--- src/rtl/log_arbiter_pkg.sv ---
// ---------------------------------------------------------------------------
// log_arbiter_pkg
//   Shared logger constants for the log readout arbiter: default stream
//   count, log entry width (event bits + timestamp), burst limit per grant
//   and the arbiter state encoding.
//   No ports; imported by log_arbiter_if, log_rr_pick and log_arbiter.
// ---------------------------------------------------------------------------
package log_arbiter_pkg;

  // Default number of logger streams sharing the readout path.
  localparam int LOG_N_DEF   = 4;
  // Default log entry width: event bits plus timestamp.
  localparam int LOG_LDW_DEF = 50;
  // Default maximum entries forwarded per grant.
  localparam int LOG_BST_DEF = 8;

  // Arbiter state: IDLE searches for a requester, BURST forwards its entries.
  typedef enum logic [0:0] {
    ST_IDLE  = 1'b0,
    ST_BURST = 1'b1
  } arb_state_e;

endpackage

--- src/rtl/log_arbiter_if.sv ---
// ---------------------------------------------------------------------------
// log_arbiter_if
//   Bundles the arbiter's control, per-source input streams, the shared
//   output stream and the grant status.
//   Parameters: N streams, LDW entry width; IW = $clog2(N) source tag width.
//   Signals:
//     ctl_ena     arbitration enable (sampled by the arbiter in IDLE)
//     sti_tready  N      per-source ready (arbiter -> sources)
//     sti_tvalid  N      per-source valid
//     sti_tdata   N*LDW  per-source entry, source i at [i*LDW +: LDW]
//     sto_tready  1      host ready
//     sto_tvalid  1      output valid
//     sto_tdata   IW+LDW {source index, entry}
//     arb_gnt     N      one-hot current grant
//     arb_bsy     1      burst in progress
//   Modports: slave = arbiter side, master = loggers/host side.
// ---------------------------------------------------------------------------
interface log_arbiter_if import log_arbiter_pkg::*; #(
  parameter int N   = LOG_N_DEF,
  parameter int LDW = LOG_LDW_DEF
);
  localparam int IW = $clog2(N);

  logic                ctl_ena;
  logic [N-1:0]        sti_tready;
  logic [N-1:0]        sti_tvalid;
  logic [N*LDW-1:0]    sti_tdata;
  logic                sto_tready;
  logic                sto_tvalid;
  logic [IW+LDW-1:0]   sto_tdata;
  logic [N-1:0]        arb_gnt;
  logic                arb_bsy;

  modport slave (
    input  ctl_ena,
    input  sti_tvalid,
    input  sti_tdata,
    input  sto_tready,
    output sti_tready,
    output sto_tvalid,
    output sto_tdata,
    output arb_gnt,
    output arb_bsy
  );

  modport master (
    output ctl_ena,
    output sti_tvalid,
    output sti_tdata,
    output sto_tready,
    input  sti_tready,
    input  sto_tvalid,
    input  sto_tdata,
    input  arb_gnt,
    input  arb_bsy
  );

endinterface

--- src/rtl/log_arbiter_rr_pick.sv ---
// ---------------------------------------------------------------------------
// log_rr_pick
//   Combinational round-robin selector. Searches the request vector starting
//   at the index just after ptr, wrapping modulo N, and returns the first
//   requester found.
//   Ports:
//     req    in  N   request vector
//     ptr    in  IW  last granted index (search starts at ptr+1)
//     found  out 1   at least one request is set
//     idx    out IW  selected index (always < N; 0 when nothing found)
//   Implementation: rotate so bit 0 is index ptr+1, priority-encode the
//   lowest set bit, then add the offset back onto ptr+1 modulo N. The modulo
//   keeps indices >= N unreachable when N is not a power of two.
// ---------------------------------------------------------------------------
module log_rr_pick import log_arbiter_pkg::*; #(
  parameter int N  = LOG_N_DEF,
  parameter int IW = $clog2(N)
) (
  input  logic [N-1:0]  req,
  input  logic [IW-1:0] ptr,
  output logic          found,
  output logic [IW-1:0] idx
);

  logic [N-1:0]  rot_s;
  logic [IW-1:0] off_s;
  logic          hit_s;

  // Rotate requests so that rot_s[k] is the request at (ptr+1+k) mod N.
  always_comb begin
    rot_s = '0;
    for (int k = 0; k < N; k++) begin
      rot_s[k] = req[IW'((int'(ptr) + 1 + k) % N)];
    end
  end

  // Priority-encode the rotated vector: lowest set bit wins, scanned high to low.
  always_comb begin
    hit_s = 1'b0;
    off_s = '0;
    for (int k = N - 1; k >= 0; k--) begin
      if (rot_s[k]) begin
        hit_s = 1'b1;
        off_s = IW'(k);
      end else begin
        hit_s = hit_s;
        off_s = off_s;
      end
    end
  end

  // Undo the rotation to get the absolute source index.
  always_comb begin
    found = hit_s;
    if (hit_s) begin
      idx = IW'((int'(ptr) + 1 + int'(off_s)) % N);
    end else begin
      idx = '0;
    end
  end

endmodule

--- src/rtl/log_arbiter.sv ---
// ---------------------------------------------------------------------------
// log_arbiter
//   Shares one host log readout stream between N logger event-log streams.
//   Round-robin grant with at most BST entries per grant; each forwarded
//   entry is tagged with its source index and held in a single output
//   register until the host takes it.
//   Parameters: N streams (>=2), LDW entry width, BST burst limit (>=1).
//   Ports:
//     clk   clock
//     rst   asynchronous, active-high reset
//     bus   log_arbiter_if.slave: ctl_ena, sti_* inputs, sto_* output
//           stream, arb_gnt one-hot grant, arb_bsy burst flag.
//   Behaviour summary:
//     IDLE  : with ctl_ena and any valid source, pick the next requester
//             after the pointer; BURST starts the following cycle.
//     BURST : only the granted source sees ready (= output register ready).
//             Leaves after the BST-th transfer or as soon as the granted
//             source drops valid. Backpressure holds the grant.
//   The IDLE cycle between bursts is the arbitration bubble.
// ---------------------------------------------------------------------------
module log_arbiter import log_arbiter_pkg::*; #(
  parameter int N   = LOG_N_DEF,
  parameter int LDW = LOG_LDW_DEF,
  parameter int BST = LOG_BST_DEF
) (
  input  logic             clk,
  input  logic             rst,
  log_arbiter_if.slave     bus
);

  localparam int IW = $clog2(N);
  localparam int CW = $clog2(BST + 1);
  localparam logic [CW-1:0] CNT_LAST = CW'(BST - 1);
  localparam logic [IW-1:0] PTR_RST  = IW'(N - 1);

  // Arbiter state. ptr_r is both the round-robin pointer and, in BURST,
  // the index of the granted source.
  arb_state_e        state_r;
  arb_state_e        state_nxt_s;
  logic [IW-1:0]     ptr_r;
  logic [IW-1:0]     ptr_nxt_s;
  logic [CW-1:0]     cnt_r;
  logic [CW-1:0]     cnt_nxt_s;
  logic [N-1:0]      gnt_r;
  logic [N-1:0]      gnt_nxt_s;

  // Output stream register.
  logic              sto_tvalid_r;
  logic [IW+LDW-1:0] sto_tdata_r;

  // Handshake decode.
  logic              ord_s;
  logic              cur_vld_s;
  logic [LDW-1:0]    cur_data_s;
  logic              in_xfer_s;
  logic              cnt_last_s;
  logic [N-1:0]      sti_tready_s;

  // Round-robin search result.
  logic              pick_found_s;
  logic [IW-1:0]     pick_idx_s;

  // One-hot decode of a source index.
  function automatic logic [N-1:0] idx_onehot(input logic [IW-1:0] i);
    logic [N-1:0] v;
    v    = '0;
    v[i] = 1'b1;
    return v;
  endfunction

  log_rr_pick #(
    .N  (N),
    .IW (IW)
  ) u_pick (
    .req   (bus.sti_tvalid),
    .ptr   (ptr_r),
    .found (pick_found_s),
    .idx   (pick_idx_s)
  );

  // State register: async reset drops the grant immediately.
  always_ff @(posedge clk or posedge rst) begin
    if (rst) begin
      state_r <= ST_IDLE;
      ptr_r   <= PTR_RST;
      cnt_r   <= '0;
      gnt_r   <= '0;
    end else begin
      state_r <= state_nxt_s;
      ptr_r   <= ptr_nxt_s;
      cnt_r   <= cnt_nxt_s;
      gnt_r   <= gnt_nxt_s;
    end
  end

  // Handshake decode: readiness of the output register and granted-source transfer.
  always_comb begin
    ord_s      = ~sto_tvalid_r | bus.sto_tready;
    cur_vld_s  = bus.sti_tvalid[ptr_r];
    cur_data_s = bus.sti_tdata[int'(ptr_r) * LDW +: LDW];
    cnt_last_s = (cnt_r == CNT_LAST);
    if (state_r == ST_BURST) begin
      in_xfer_s    = cur_vld_s & ord_s;
      sti_tready_s = gnt_r & {N{ord_s}};
    end else begin
      in_xfer_s    = 1'b0;
      sti_tready_s = '0;
    end
  end

  // Next-state logic: grant selection in IDLE, burst termination in BURST.
  always_comb begin
    state_nxt_s = state_r;
    ptr_nxt_s   = ptr_r;
    cnt_nxt_s   = cnt_r;
    gnt_nxt_s   = gnt_r;
    case (state_r)
      ST_IDLE: begin
        if (bus.ctl_ena && pick_found_s) begin
          state_nxt_s = ST_BURST;
          ptr_nxt_s   = pick_idx_s;
          gnt_nxt_s   = idx_onehot(pick_idx_s);
          cnt_nxt_s   = '0;
        end else begin
          gnt_nxt_s   = '0;
          cnt_nxt_s   = '0;
        end
      end
      ST_BURST: begin
        // A drained source ends the burst even without a transfer; the
        // BST-th transfer ends it too. ctl_ena is deliberately ignored here.
        if (!cur_vld_s || (in_xfer_s && cnt_last_s)) begin
          state_nxt_s = ST_IDLE;
          gnt_nxt_s   = '0;
          cnt_nxt_s   = '0;
        end else if (in_xfer_s) begin
          cnt_nxt_s   = cnt_r + CW'(1);
        end else begin
          cnt_nxt_s   = cnt_r;
        end
      end
      default: begin
        state_nxt_s = ST_IDLE;
        gnt_nxt_s   = '0;
        cnt_nxt_s   = '0;
      end
    endcase
  end

  // Output register: load on input transfer, clear on unload, hold under backpressure.
  always_ff @(posedge clk or posedge rst) begin
    if (rst) begin
      sto_tvalid_r <= 1'b0;
      sto_tdata_r  <= '0;
    end else if (in_xfer_s) begin
      sto_tvalid_r <= 1'b1;
      sto_tdata_r  <= {ptr_r, cur_data_s};
    end else if (bus.sto_tready) begin
      sto_tvalid_r <= 1'b0;
    end
  end

  assign bus.sti_tready = sti_tready_s;
  assign bus.sto_tvalid = sto_tvalid_r;
  assign bus.sto_tdata  = sto_tdata_r;
  assign bus.arb_gnt    = gnt_r;
  assign bus.arb_bsy    = (state_r == ST_BURST);

endmodule
--- src/flat_wrapper.sv ---
// flat-port wrapper written by rule: the top's interface ports become plain ports
module log_arbiter_flat import log_arbiter_pkg::*;
#(
  parameter int N   = LOG_N_DEF,
  parameter int LDW = LOG_LDW_DEF,
  parameter int BST = LOG_BST_DEF
)
  (clk, rst, bus_ctl_ena, bus_sti_tvalid, bus_sti_tdata, bus_sto_tready, bus_sti_tready, bus_sto_tvalid, bus_sto_tdata, bus_arb_gnt, bus_arb_bsy);
  log_arbiter_if #(.N(N), .LDW(LDW)) bus_i ();
  input  logic clk;
  input  logic rst;
  input wire logic [$bits(bus_i.ctl_ena)-1:0] bus_ctl_ena;
  input wire logic [$bits(bus_i.sti_tvalid)-1:0] bus_sti_tvalid;
  input wire logic [$bits(bus_i.sti_tdata)-1:0] bus_sti_tdata;
  input wire logic [$bits(bus_i.sto_tready)-1:0] bus_sto_tready;
  output wire logic [$bits(bus_i.sti_tready)-1:0] bus_sti_tready;
  output wire logic [$bits(bus_i.sto_tvalid)-1:0] bus_sto_tvalid;
  output wire logic [$bits(bus_i.sto_tdata)-1:0] bus_sto_tdata;
  output wire logic [$bits(bus_i.arb_gnt)-1:0] bus_arb_gnt;
  output wire logic [$bits(bus_i.arb_bsy)-1:0] bus_arb_bsy;
  assign bus_i.ctl_ena = bus_ctl_ena;
  assign bus_i.sti_tvalid = bus_sti_tvalid;
  assign bus_i.sti_tdata = bus_sti_tdata;
  assign bus_i.sto_tready = bus_sto_tready;
  assign bus_sti_tready = bus_i.sti_tready;
  assign bus_sto_tvalid = bus_i.sto_tvalid;
  assign bus_sto_tdata = bus_i.sto_tdata;
  assign bus_arb_gnt = bus_i.arb_gnt;
  assign bus_arb_bsy = bus_i.arb_bsy;
  log_arbiter #(.N(N), .LDW(LDW), .BST(BST)) u_core (.clk(clk), .rst(rst), .bus(bus_i));
endmodule
--- config.mk ---
export PLATFORM = asap7
export DESIGN_NAME = log_arbiter_flat
export DESIGN_NICKNAME = d
export VERILOG_FILES = /design/src/rtl/log_arbiter_pkg.sv /design/src/rtl/log_arbiter_if.sv /design/src/rtl/log_arbiter_rr_pick.sv /design/src/rtl/log_arbiter.sv /design/src/flat_wrapper.sv
export SDC_FILE = /design/constraint.sdc
export NUM_CORES = 1
export LEC_CHECK = 0
export BUFFER_PORTS_ARGS = -buffer_cell BUFx2_ASAP7_75t_R
export CAP_MARGIN = 20
export CORE_MARGIN = 0.75
export CORE_UTILIZATION = 45
export CORNER = TC
export DETAILED_ROUTE_END_ITERATION = 7
export PLACE_DENSITY = 0.77
export SKIP_CTS_REPAIR_TIMING = 1
export SYNTH_ARGS = -nofsm -noshare
export SYNTH_HDL_FRONTEND = slang
export SYNTH_SLANG_ARGS = --single-unit
--- constraint.sdc ---
# times in ps, capacitances in fF
create_clock -name clk -period 390 [get_ports clk]
set_input_delay 19.5 -clock clk [delete_from_list [all_inputs] [get_ports clk]]
set_output_delay 19.5 -clock clk [all_outputs]
set_load 2 [all_outputs]
==> results of run 1 <==
-- worst max-delay path, delay by kind of cell, from the launching register on --
kind | cells | cell delay, ps
buf+inv | 2 | 79
simple gates | 2 | 68
flops | 1 | 64
compound gates | 2 | 48
-- cell type report --
type                       instances  area share
clock buffer                      15      0.0199
inverter                         125      0.0530
multi-input combinational        366       0.393
sequential                        64       0.232
tap                               94      0.0262
tie                               64      0.0268
timing repair buffer             349       0.248
-- layer usage --
layer / wire [microns] / global-route usage / vias to the layer above
M4: 237 / 0.0358 / 227
M3: 966 / 0.214 / 597
M2: 661 / 0.242 / 3687
M5: 227 / 0.0758 / 0
M7: 0 / 0 / -
M1: - / - / 2785
M6: 0 / 0 / 0
-- state kept, by name, summed over array words and instances, names as in the netlist --
signal	cells
u_core.cnt_r	4
u_core.bus.sto_tdata	52
u_core.bus.arb_bsy	1
u_core.bus.sto_tvalid	1
u_core.bus.arb_gnt	4
u_core.ptr_r	2
-- per-stage QoR --
step | utilization | std cells | worst slack [ps] | power, uW
after floorplan | - | 676 | 124 | 1180
after CTS | 0.605 | 1009 | 86.4 | 1510
final | 0.635 | 1077 | 71.1 | 1550
after detailed placement | 0.593 | 994 | 85.5 | 1350
after global routing | 0.635 | 1077 | 71.3 | 1610
after global placement | 0.593 | 994 | 89.8 | 1340
-- path summary, 6_finish.rpt --
path,end,slack (ps),depth (start not counted)
worst max register to register,u_core.bus.sto_tdata[13],71,6
worst max-delay path,u_core.bus.sto_tdata[13],71,6
max in group asynchronous,u_core.bus.arb_bsy,277,4
worst min register to register,u_core.bus.sto_tdata[11],56,1
min in group clk,u_core.bus.sto_tdata[9],10,4
worst min-delay path,u_core.bus.sto_tdata[47],6,3
-- cells in the final DEF (no fill, tap or decap), types with 2 or more instances in the layout --
cell type and instances:
AND2x2 6, AND5x1 22, OR4x1 2, OR5x1 29, INVx2 2, OR2x2 25
AOI211x1 2, NOR2x1 2, OA21x2 5, BUFx3 7, INVx1 122, AO22x1 3
BUFx10 5, TIEHIx1 64, OA211x2 58, BUFx6f 4, AND3x1 4, BUFx4 9
XOR2x2 2, AOI221x1 22, AO211x2 3, AND2x4 2, AO21x1 3, OR3x1 4
AO32x1 4, BUFx2 337, DFFASRHQNx1 64, AOI22x1 3, NAND2x1 103, AND4x1 3
OAI21x1 53, BUFx8 2
-- power breakdown --
| group | switching (uW) | total, uW | internal, uW | leakage (uW) |
|---|---|---|---|---|
| Clock | 67.5 | 168 | 101 | 0.00278 |
| Combinational | 546 | 987 | 441 | 0.0584 |
| Sequential | 68.2 | 394 | 326 | 0.0112 |
| Total | 682 | 1550 | 868 | 0.0724 |
-- cells by family after synthesis --
logic type                Yosys count  share of synthesized area
buffers and inverters             182                      0.137
AOI/OAI and AO/OA                 159                      0.277
and+or+nand+nor                   204                      0.259
xor gates and xnor gates            3                    0.00634
other                               1                   0.000577
DFF                                64                      0.320
==> impl_metrics.tcl, run 1 <==
set metrics [dict create \
    grt_pass1_wl_microns 3070 \
    crit_chain "BUFx3, BUFx10, NAND2x1, OA211x2, OR5x1, OAI21x1" \
    finalClockSkew_ps 3.88 \
    min_path_type "in2async" \
    reg2reg_from "u_core.ptr_r[1]" \
    worstMarginPinSlew_ps 184 \
    hold_violations 0 \
    place.gp.congestion 0.567 \
    drt-initial-drc-count 168 \
    die-area_sq_um 210 \
    clockBufferDepth 2 \
    cp-startpoint "u_core.ptr_r[1]" \
    port_buffers 269 \
    pin_count 270 \
    fmax_ghz 3.14 \
    grt_usage 0.115 \
    finalCriticalPeriod_ps 319 \
    final_nets 1187 \
    cts-buffers-inserted 9 \
    start_util 0.461 \
    worst-setup-path-type "reg2reg" \
    syn_inst 613 \
    yosys-top-cells-count "123 x INVx1, 103 x NAND2x1, 64 x DFFASRHQNx1, 58 x OA211x2, 53 x OAI21x1" \
    worst_ep_arrival_time_ps 361 \
    slowest_stage "DFFASRHQNx1" \
    synth-seq-area-share 0.320 \
    dieHeight_microns 14.5 \
    cts_sinks 64 \
    grt.overflow.total 0 \
    wl_per_cell_microns 1.94 \
    synth_top_area_cell "DFFASRHQNx1" \
    wl_microns 2090 \
    yosys_warnings 1 \
    ant_nets 0 \
    powerDensity_nw_per_um2 14800 \
    synth_area_leaders "DFFASRHQNx1 32%, NAND2x1 12%, OA211x2 8.9%" \
    finalCritPeriodShare 0.818 \
    yosysUniqueCellTypes 36 \
    num_vias 7296 \
    row_count 47 \
    area_growth_pct 37.8 \
    ir_worst_vdd_uv 6880 \
    clk_pin_slew_worst_paths_ps 22 \
    detailed_place_hpwl_microns 1510 \
    placed_area_sq_um 97.5 \
    cpPeakStageDelay_ps 64 \
    coreArea_sq_um 164 \
    drt_first_pass_iters 4 \
    cp-start-kind "register" \
    slew_headroom 0.425 \
    yosysTopAreaCellShare 0.320 \
    synthFlopType "DFFASRHQNx1" \
    root_buffer "BUFx4" \
    drive_gt1_frac 0.481 \
    num-fill-cells 915 \
    grt_pass1_vias 6761 \
    chipWidth_microns 14.5 \
    endpoint_kind "register" \
    synth_most_common_cell "INVx1" \
    synth_area_sq_um 75.8 \
    route.detailed.drc 0 \
    drv_cap 0 \
    setup_violations 0 \
    multi_input_area_sq_um 41.1 \
    synth-seq-cells 64 \
    detail_route.vias_per_cell 6.77 \
    avgSynthCellArea_sq_um 0.124 \
    finalSetupTns_ps 0 \
    whs_ps 6.01 \
    grt_max_degree 78 \
    slew_viol_final 0 \
    power.leakage_uw 0.0724 \
    register_area_sq_um 24.3 \
    cts_tree "built" \
    antennaDiodeCount 0 \
    synthArstFlopShare 1.00 \
    cp_max_fo 76 \
    rsz0062_at_grt "false" \
    status "complete, no violations" \
    required_ps 432 \
    htree_levels 3 \
    clock_latency_ps 62 \
    final_cell_area_sq_um 105 \
]
No activity file was read; power rests on OpenSTA's default activity.
==> inputs of run 2 (changes only) <==
--- a/config.mk
+++ b/config.mk
@@ -11,7 +11,7 @@
 export CORE_UTILIZATION = 45
 export CORNER = TC
 export DETAILED_ROUTE_END_ITERATION = 7
-export PLACE_DENSITY = 0.77
+export PLACE_DENSITY = 0.8
 export SKIP_CTS_REPAIR_TIMING = 1
 export SYNTH_ARGS = -nofsm -noshare
 export SYNTH_HDL_FRONTEND = slang
==> constraint.sdc (replaced) <==
# times in ps, capacitances in fF
create_clock -name clk -period 278 [get_ports clk]
set_input_delay 13.9 -clock clk [delete_from_list [all_inputs] [get_ports clk]]
set_output_delay 13.9 -clock clk [all_outputs]
set_load 2 [all_outputs]
==> run 2 against run 1 <==
Cell count rose by 2.2%. Global-route usage up 0.74 points. Design area increased by 3.4%. Count of clock-buffer cells in the layout did not move. Worst setup slack worse by 63 ps. Largest power group unchanged. Routed wire length grew 11%. Non-clock buffer count increased by 23. Sequential cell count unchanged. Hold slack worse by 5.8 ps. Highest routed layer unchanged. Register-to-register slack got worse by 63 ps. Fmax rose by 18%. Power increased by 47%.
==> impl_metrics.tcl, run 2 (synthesis results as in run 1) <==
set metrics [dict create \
    fin_util 0.657 \
    route.detailed.drc 0 \
    die-area_sq_um 210 \
    power_uw 2280 \
    reg2reg_from "u_core.ptr_r[1]" \
    clockBufferDepth 2 \
    largest_register_ffs 52 \
    layout_setup_ws_ps 8.22 \
    grt_pass1_vias 6849 \
    status "complete, no violations" \
    cp-startpoint "u_core.ptr_r[1]" \
    hold_violations 0 \
    worst-setup-path-type "reg2reg" \
    slew_viol_final 0 \
    min_path_type "in2async" \
    detailed_place_hpwl_microns 1630 \
    worst-r2r-cell-count 6 \
    clock_latency_ps 63 \
    pre_cts_ws_ps 4.02 \
    powerDensity_nw_per_um2 21100 \
    place.gp.congestion 0.581 \
    htree_levels 3 \
    pin_count 270 \
    root_buffer "BUFx4" \
    cp-start-kind "register" \
    num-fill-cells 858 \
    drive_gt1_frac 0.496 \
    row_count 47 \
    worstMarginPinSlew_ps 155 \
    rsz0062_at_grt "false" \
    drt-initial-drc-count 283 \
    cts_tree "built" \
    num_vias 7800 \
    clk_pin_slew_worst_paths_ps 22 \
    setup_violations 0 \
    port_buffers 269 \
    cp_max_fo 17 \
    area_growth_pct 42.5 \
    slew_headroom 0.517 \
    wl_per_cell_microns 2.11 \
    dieHeight_microns 14.5 \
    r2r_end "u_core.bus.sto_tdata[46]" \
    worst_ep_arrival_time_ps 313 \
    grt_usage 0.122 \
    grt_pass1_wl_microns 3280 \
    grt_max_degree 46 \
    ir_worst_vdd_uv 5670 \
    coreArea_sq_um 164 \
    drv_cap 0 \
    endpoint_kind "register" \
    finalCriticalPeriod_ps 270 \
    drt_first_pass_iters 4 \
    fmax_ghz 3.71 \
    start_util 0.461 \
    cts-buffers-inserted 9 \
    finalCritPeriodShare 0.970 \
    ant_nets 0 \
    power.leakage_uw 0.0781 \
    final_nets 1210 \
    finalClockSkew_ps 4.63 \
    required_ps 321 \
    layout_common_cells "339 x BUFx2, 122 x INVx1, 103 x NAND2x1" \
    whs_ps 0.258 \
    cts_sinks 64 \
    detail_route.vias_per_cell 7.08 \
    r2r_setup_slack_ps 8 \
    wl_microns 2330 \
    grt.overflow.total 0 \
    final_common_cell "BUFx2" \
    antennaDiodeCount 0 \
    chipWidth_microns 14.5 \
]
[run 2: changes by cell type in the layout (fill, tap and decap cells not counted), moves of 2 or more]
cell    previous run  this run
BUFx10             5         1
BUFx2            337       339
BUFx24             0         2
BUFx3              7        16
BUFx6f             4        14
BUFx8              2         4
[run 2: how the worst max path moves through the flow]
stage	to	slack (ps)
after floorplan	u_core.ptr_r[0]	17
after global placement	u_core.bus.sto_tdata[43]	7
after detailed placement	u_core.bus.sto_tdata[46]	4
after CTS	bus_sti_tready[2]	-11
after global routing	bus_sti_tready[0]	0.08
final	u_core.bus.sto_tdata[46]	8
[run 2: area by class of cell]
class	instances	area (sq um)	share of cell area
Timing Repair Buffer	372	29.5	0.273
Clock buffer	15	1.90	0.0175
Tap cell	94	2.74	0.0254
Inverter	125	5.57	0.0515
Multi-Input combinational cell	366	41.2	0.381
Clock inverter	1	0.0729	0.000675
Sequential cell	64	24.3	0.225
Tie cell	64	2.80	0.0259
[run 2: critical path, stage by stage (launching register included)]
cell and delay [ps]:
DFFASRHQNx1 67, BUFx3 30, INVx6 16, AOI211x1 29, BUFx3 41, OR5x1 52
OAI21x1 10
[run 2: layer usage]
layer  vias to the layer above  wire length (microns)  global-route usage
M1                        2832                      -                   -
M2                        3936                    725               0.269
M3                         801                   1080               0.224
M4                         231                    295              0.0337
M5                           0                    228              0.0785
M6                           0                      0                   0
M7                           -                      0                   0
[run 2: metrics by stage]
step	cell area (sq um)	cells	TNS, ps
detailed placement	99.9	1008	0
floorplan	78.6	676	0
CTS	102	1024	-44.1
global placement	99.9	1008	0
global route	108	1101	0
finish	108	1101	0
[run 2: power breakdown]
part	total [uW]	switching (uW)	leakage (uW)	internal, uW
sequential	557	99.6	0.0112	457
clock	226	100	0.00248	126
combinational	1500	796	0.0644	703
total	2280	995	0.0781	1290
==> inputs of run 3 (changes only) <==
--- a/config.mk
+++ b/config.mk
@@ -8,11 +8,13 @@
 export BUFFER_PORTS_ARGS = -buffer_cell BUFx2_ASAP7_75t_R
 export CAP_MARGIN = 20
 export CORE_MARGIN = 0.75
-export CORE_UTILIZATION = 45
+export CORE_UTILIZATION = 44
 export CORNER = TC
 export DETAILED_ROUTE_END_ITERATION = 7
-export PLACE_DENSITY = 0.8
+export PLACE_DENSITY = 0.79
 export SKIP_CTS_REPAIR_TIMING = 1
 export SYNTH_ARGS = -nofsm -noshare
 export SYNTH_HDL_FRONTEND = slang
+export SYNTH_HIERARCHICAL = 1
+export SYNTH_MINIMUM_KEEP_SIZE = 0
 export SYNTH_SLANG_ARGS = --single-unit
==> run 3 against run 2 <==
Register-to-register slack got worse by 3 ps. Hold slack improved by 6.4 ps. Global-route usage fell by 1.2 points. Largest power group unchanged. Synthesized cell count rose by 3.4%. Cell count fell by 4.1%. Critical path type unchanged. Via count fell by 13%. Count of clock-buffer cells in the layout fell by 2. Area after synthesis fell by 3.8%. Design area fell by 8.1%. Combinational power fell by 10%. Power fell by 8.4%. Worst setup slack got worse by 3.0 ps.
==> impl_metrics.tcl, run 3 <==
set metrics [dict create \
    status "complete, no violations" \
    synthFlopType "DFFASRHQNx1" \
    wl_microns 1870 \
    finalCritPeriodShare 0.981 \
    yosys-top-cells-count "164 x INVx1, 151 x OA211x2, 102 x NAND2x1, 64 x DFFASRHQNx1, 52 x AOI21x1" \
    die-area_sq_um 207 \
    area_growth_pct 36.2 \
    hold_path.startpoint "bus_sto_tready" \
    r2r_setup_slack_ps 5 \
    fmax_ghz 3.67 \
    setup_violations 0 \
    whs_path_depth 4 \
    largest_register_ffs 52 \
    avgSynthCellArea_sq_um 0.115 \
    syn_inst 634 \
    finalSetupTns_ps 0 \
    cts_tree "built" \
    coreArea_sq_um 163 \
    final_cell_area_sq_um 99.3 \
    row_count 47 \
    r2r_end "u_core/bus.sto_tdata[16]" \
    wl_per_cell_microns 1.77 \
    hold_end "u_core/bus.sto_tvalid" \
    detailed_place_hpwl_microns 1510 \
    power.leakage_uw 0.0754 \
    whs_ps 6.70 \
    grt_max_degree 46 \
    ir_worst_vdd_uv 6030 \
    yosysTopAreaCellShare 0.333 \
    antennaDiodeCount 0 \
    ant_nets 0 \
    final_common_cell "BUFx2" \
    synthSimpleGateAreaFrac 0.154 \
    port_buffers 269 \
    cp_max_fo 23 \
    placed_area_sq_um 97.1 \
    synth_area_sq_um 72.9 \
    drive_gt1_frac 0.510 \
    synthArstFlopShare 1.00 \
    synth-seq-cells 64 \
    slew_headroom 0.711 \
    rsz0062_at_grt "false" \
    yosys_warnings 34 \
    synth-compound-area-share 0.354 \
    root_buffer "BUFx4" \
    synth_xor_xnor_area_share 0.00220 \
    finalClockSkew_ps 3.09 \
    worst-r2r-cell-count 6 \
    cts_sinks 64 \
    endpoint_kind "register" \
    pin_count 270 \
    required_ps 320 \
    layout_common_cells "277 x BUFx2, 161 x INVx1, 151 x OA211x2" \
    htree_levels 3 \
    min_path_type "in2reg" \
    drv_cap 0 \
    detail_route.vias_per_cell 6.43 \
    place.gp.congestion 0.578 \
    route.detailed.drc 0 \
    synth-seq-area-share 0.333 \
    synth_top_area_cell "DFFASRHQNx1" \
    grt_usage 0.110 \
    num_vias 6786 \
    worst-setup-path-type "reg2reg" \
    clockBufferDepth 2 \
    grt_pass1_wl_microns 2960 \
    drt_first_pass_iters 4 \
    power_uw 2090 \
    grt.overflow.total 0 \
    worstMarginPinSlew_ps 92.6 \
    synth_area_leaders "DFFASRHQNx1 33%, OA211x2 24%, NAND2x1 12%" \
    yosysUniqueCellTypes 26 \
    drt-initial-drc-count 177 \
    dieHeight_microns 14.4 \
    synth_most_common_cell "INVx1" \
    cts-buffers-inserted 9 \
    powerDensity_nw_per_um2 21000 \
    slew_viol_final 0 \
    cp-start-kind "register" \
    finalCriticalPeriod_ps 273 \
    synth_adder_area_share 0 \
    clk_pin_slew_worst_paths_ps 19 \
    synth_comb_area_leader "compound AO/OA/AOI/OAI gates" \
    reg2reg_from "u_core/ptr_r[0]" \
    clock_latency_ps 61 \
    worst_ep_arrival_time_ps 315 \
    start_util 0.447 \
    final_nets 1168 \
    grt_pass1_vias 6517 \
    chipWidth_microns 14.4 \
    hold_violations 0 \
]
-- run 3: cell types whose count changed after synthesis, moves of 4 or more --
cell / delta
INVx1: +41
OAI21x1: -52
AND3x1: +4
OR2x2: -21
AOI21x1: +51
AOI221x1: -22
AO21x1: +4
AND5x1: -22
OR5x1: -29
OA211x2: +93
BUFx6f: -5
-- run 3: per-stage QoR --
stage | setup WS, ps | utilization | cells
2_1_floorplan | 0.342 | - | 697
3_3_place_gp | 12.0 | 0.596 | 1035
3_5_place_dp | 6.32 | 0.596 | 1035
4_1_cts | 8.56 | 0.605 | 1048
5_1_grt | 0.0196 | 0.609 | 1056
6_report | 5.24 | 0.609 | 1056
-- run 3: layout make-up --
class,instances,area [sq um]
Multi-Input combinational cell,351,37.2
Timing Repair Buffer,302,23.3
Sequential cell,64,24.3
Tie cell,64,2.80
Tap cell,94,2.74
Fill cell,960,63.8
Clock buffer,13,1.55
Inverter,168,7.46
-- run 3: power breakdown --
group / internal [uW] / switching [uW]
Combinational: 671 / 684
Clock: 100 / 88.0
Sequential: 453 / 93.5
-- run 3: how the worst max path moves through the flow --
stage,startpoint,to,slack [ps]
2_1_floorplan,u_core/ptr_r[1],u_core/ptr_r[1],0.3
3_3_place_gp,u_core/ptr_r[1],u_core/ptr_r[1],12
3_5_place_dp,u_core/ptr_r[0],u_core/bus.sto_tdata[13],6
4_1_cts,u_core/ptr_r[0],u_core/bus.arb_gnt[0],9
5_1_grt,u_core/ptr_r[0],u_core/bus.arb_gnt[1],0.02
6_report,u_core/ptr_r[0],u_core/bus.sto_tdata[16],5
-- run 3: cells by family after synthesis --
kind of cell,Yosys count
flops,64
simple gates,127
compound gates,223
other cells,1
buf+inv,218
xor+xnor,1
-- run 3: critical path, cell delays in order, from the launching register on --
cell,delay [ps]
DFFASRHQNx1,76
AND2x2,32
AO21x1,22
AO22x2,33
BUFx6f,26
OA211x2,45
AOI21x1,13
-- run 3: layer usage --
layer | GRT usage | vias to the layer above | routed length [microns]
M4 | 0.0361 | 194 | 179
M3 | 0.225 | 480 | 921
M7 | 0 | - | 0
M2 | 0.216 | 3445 | 591
M1 | - | 2667 | -
M5 | 0.0625 | 0 | 181
M6 | 0 | 0 | 0
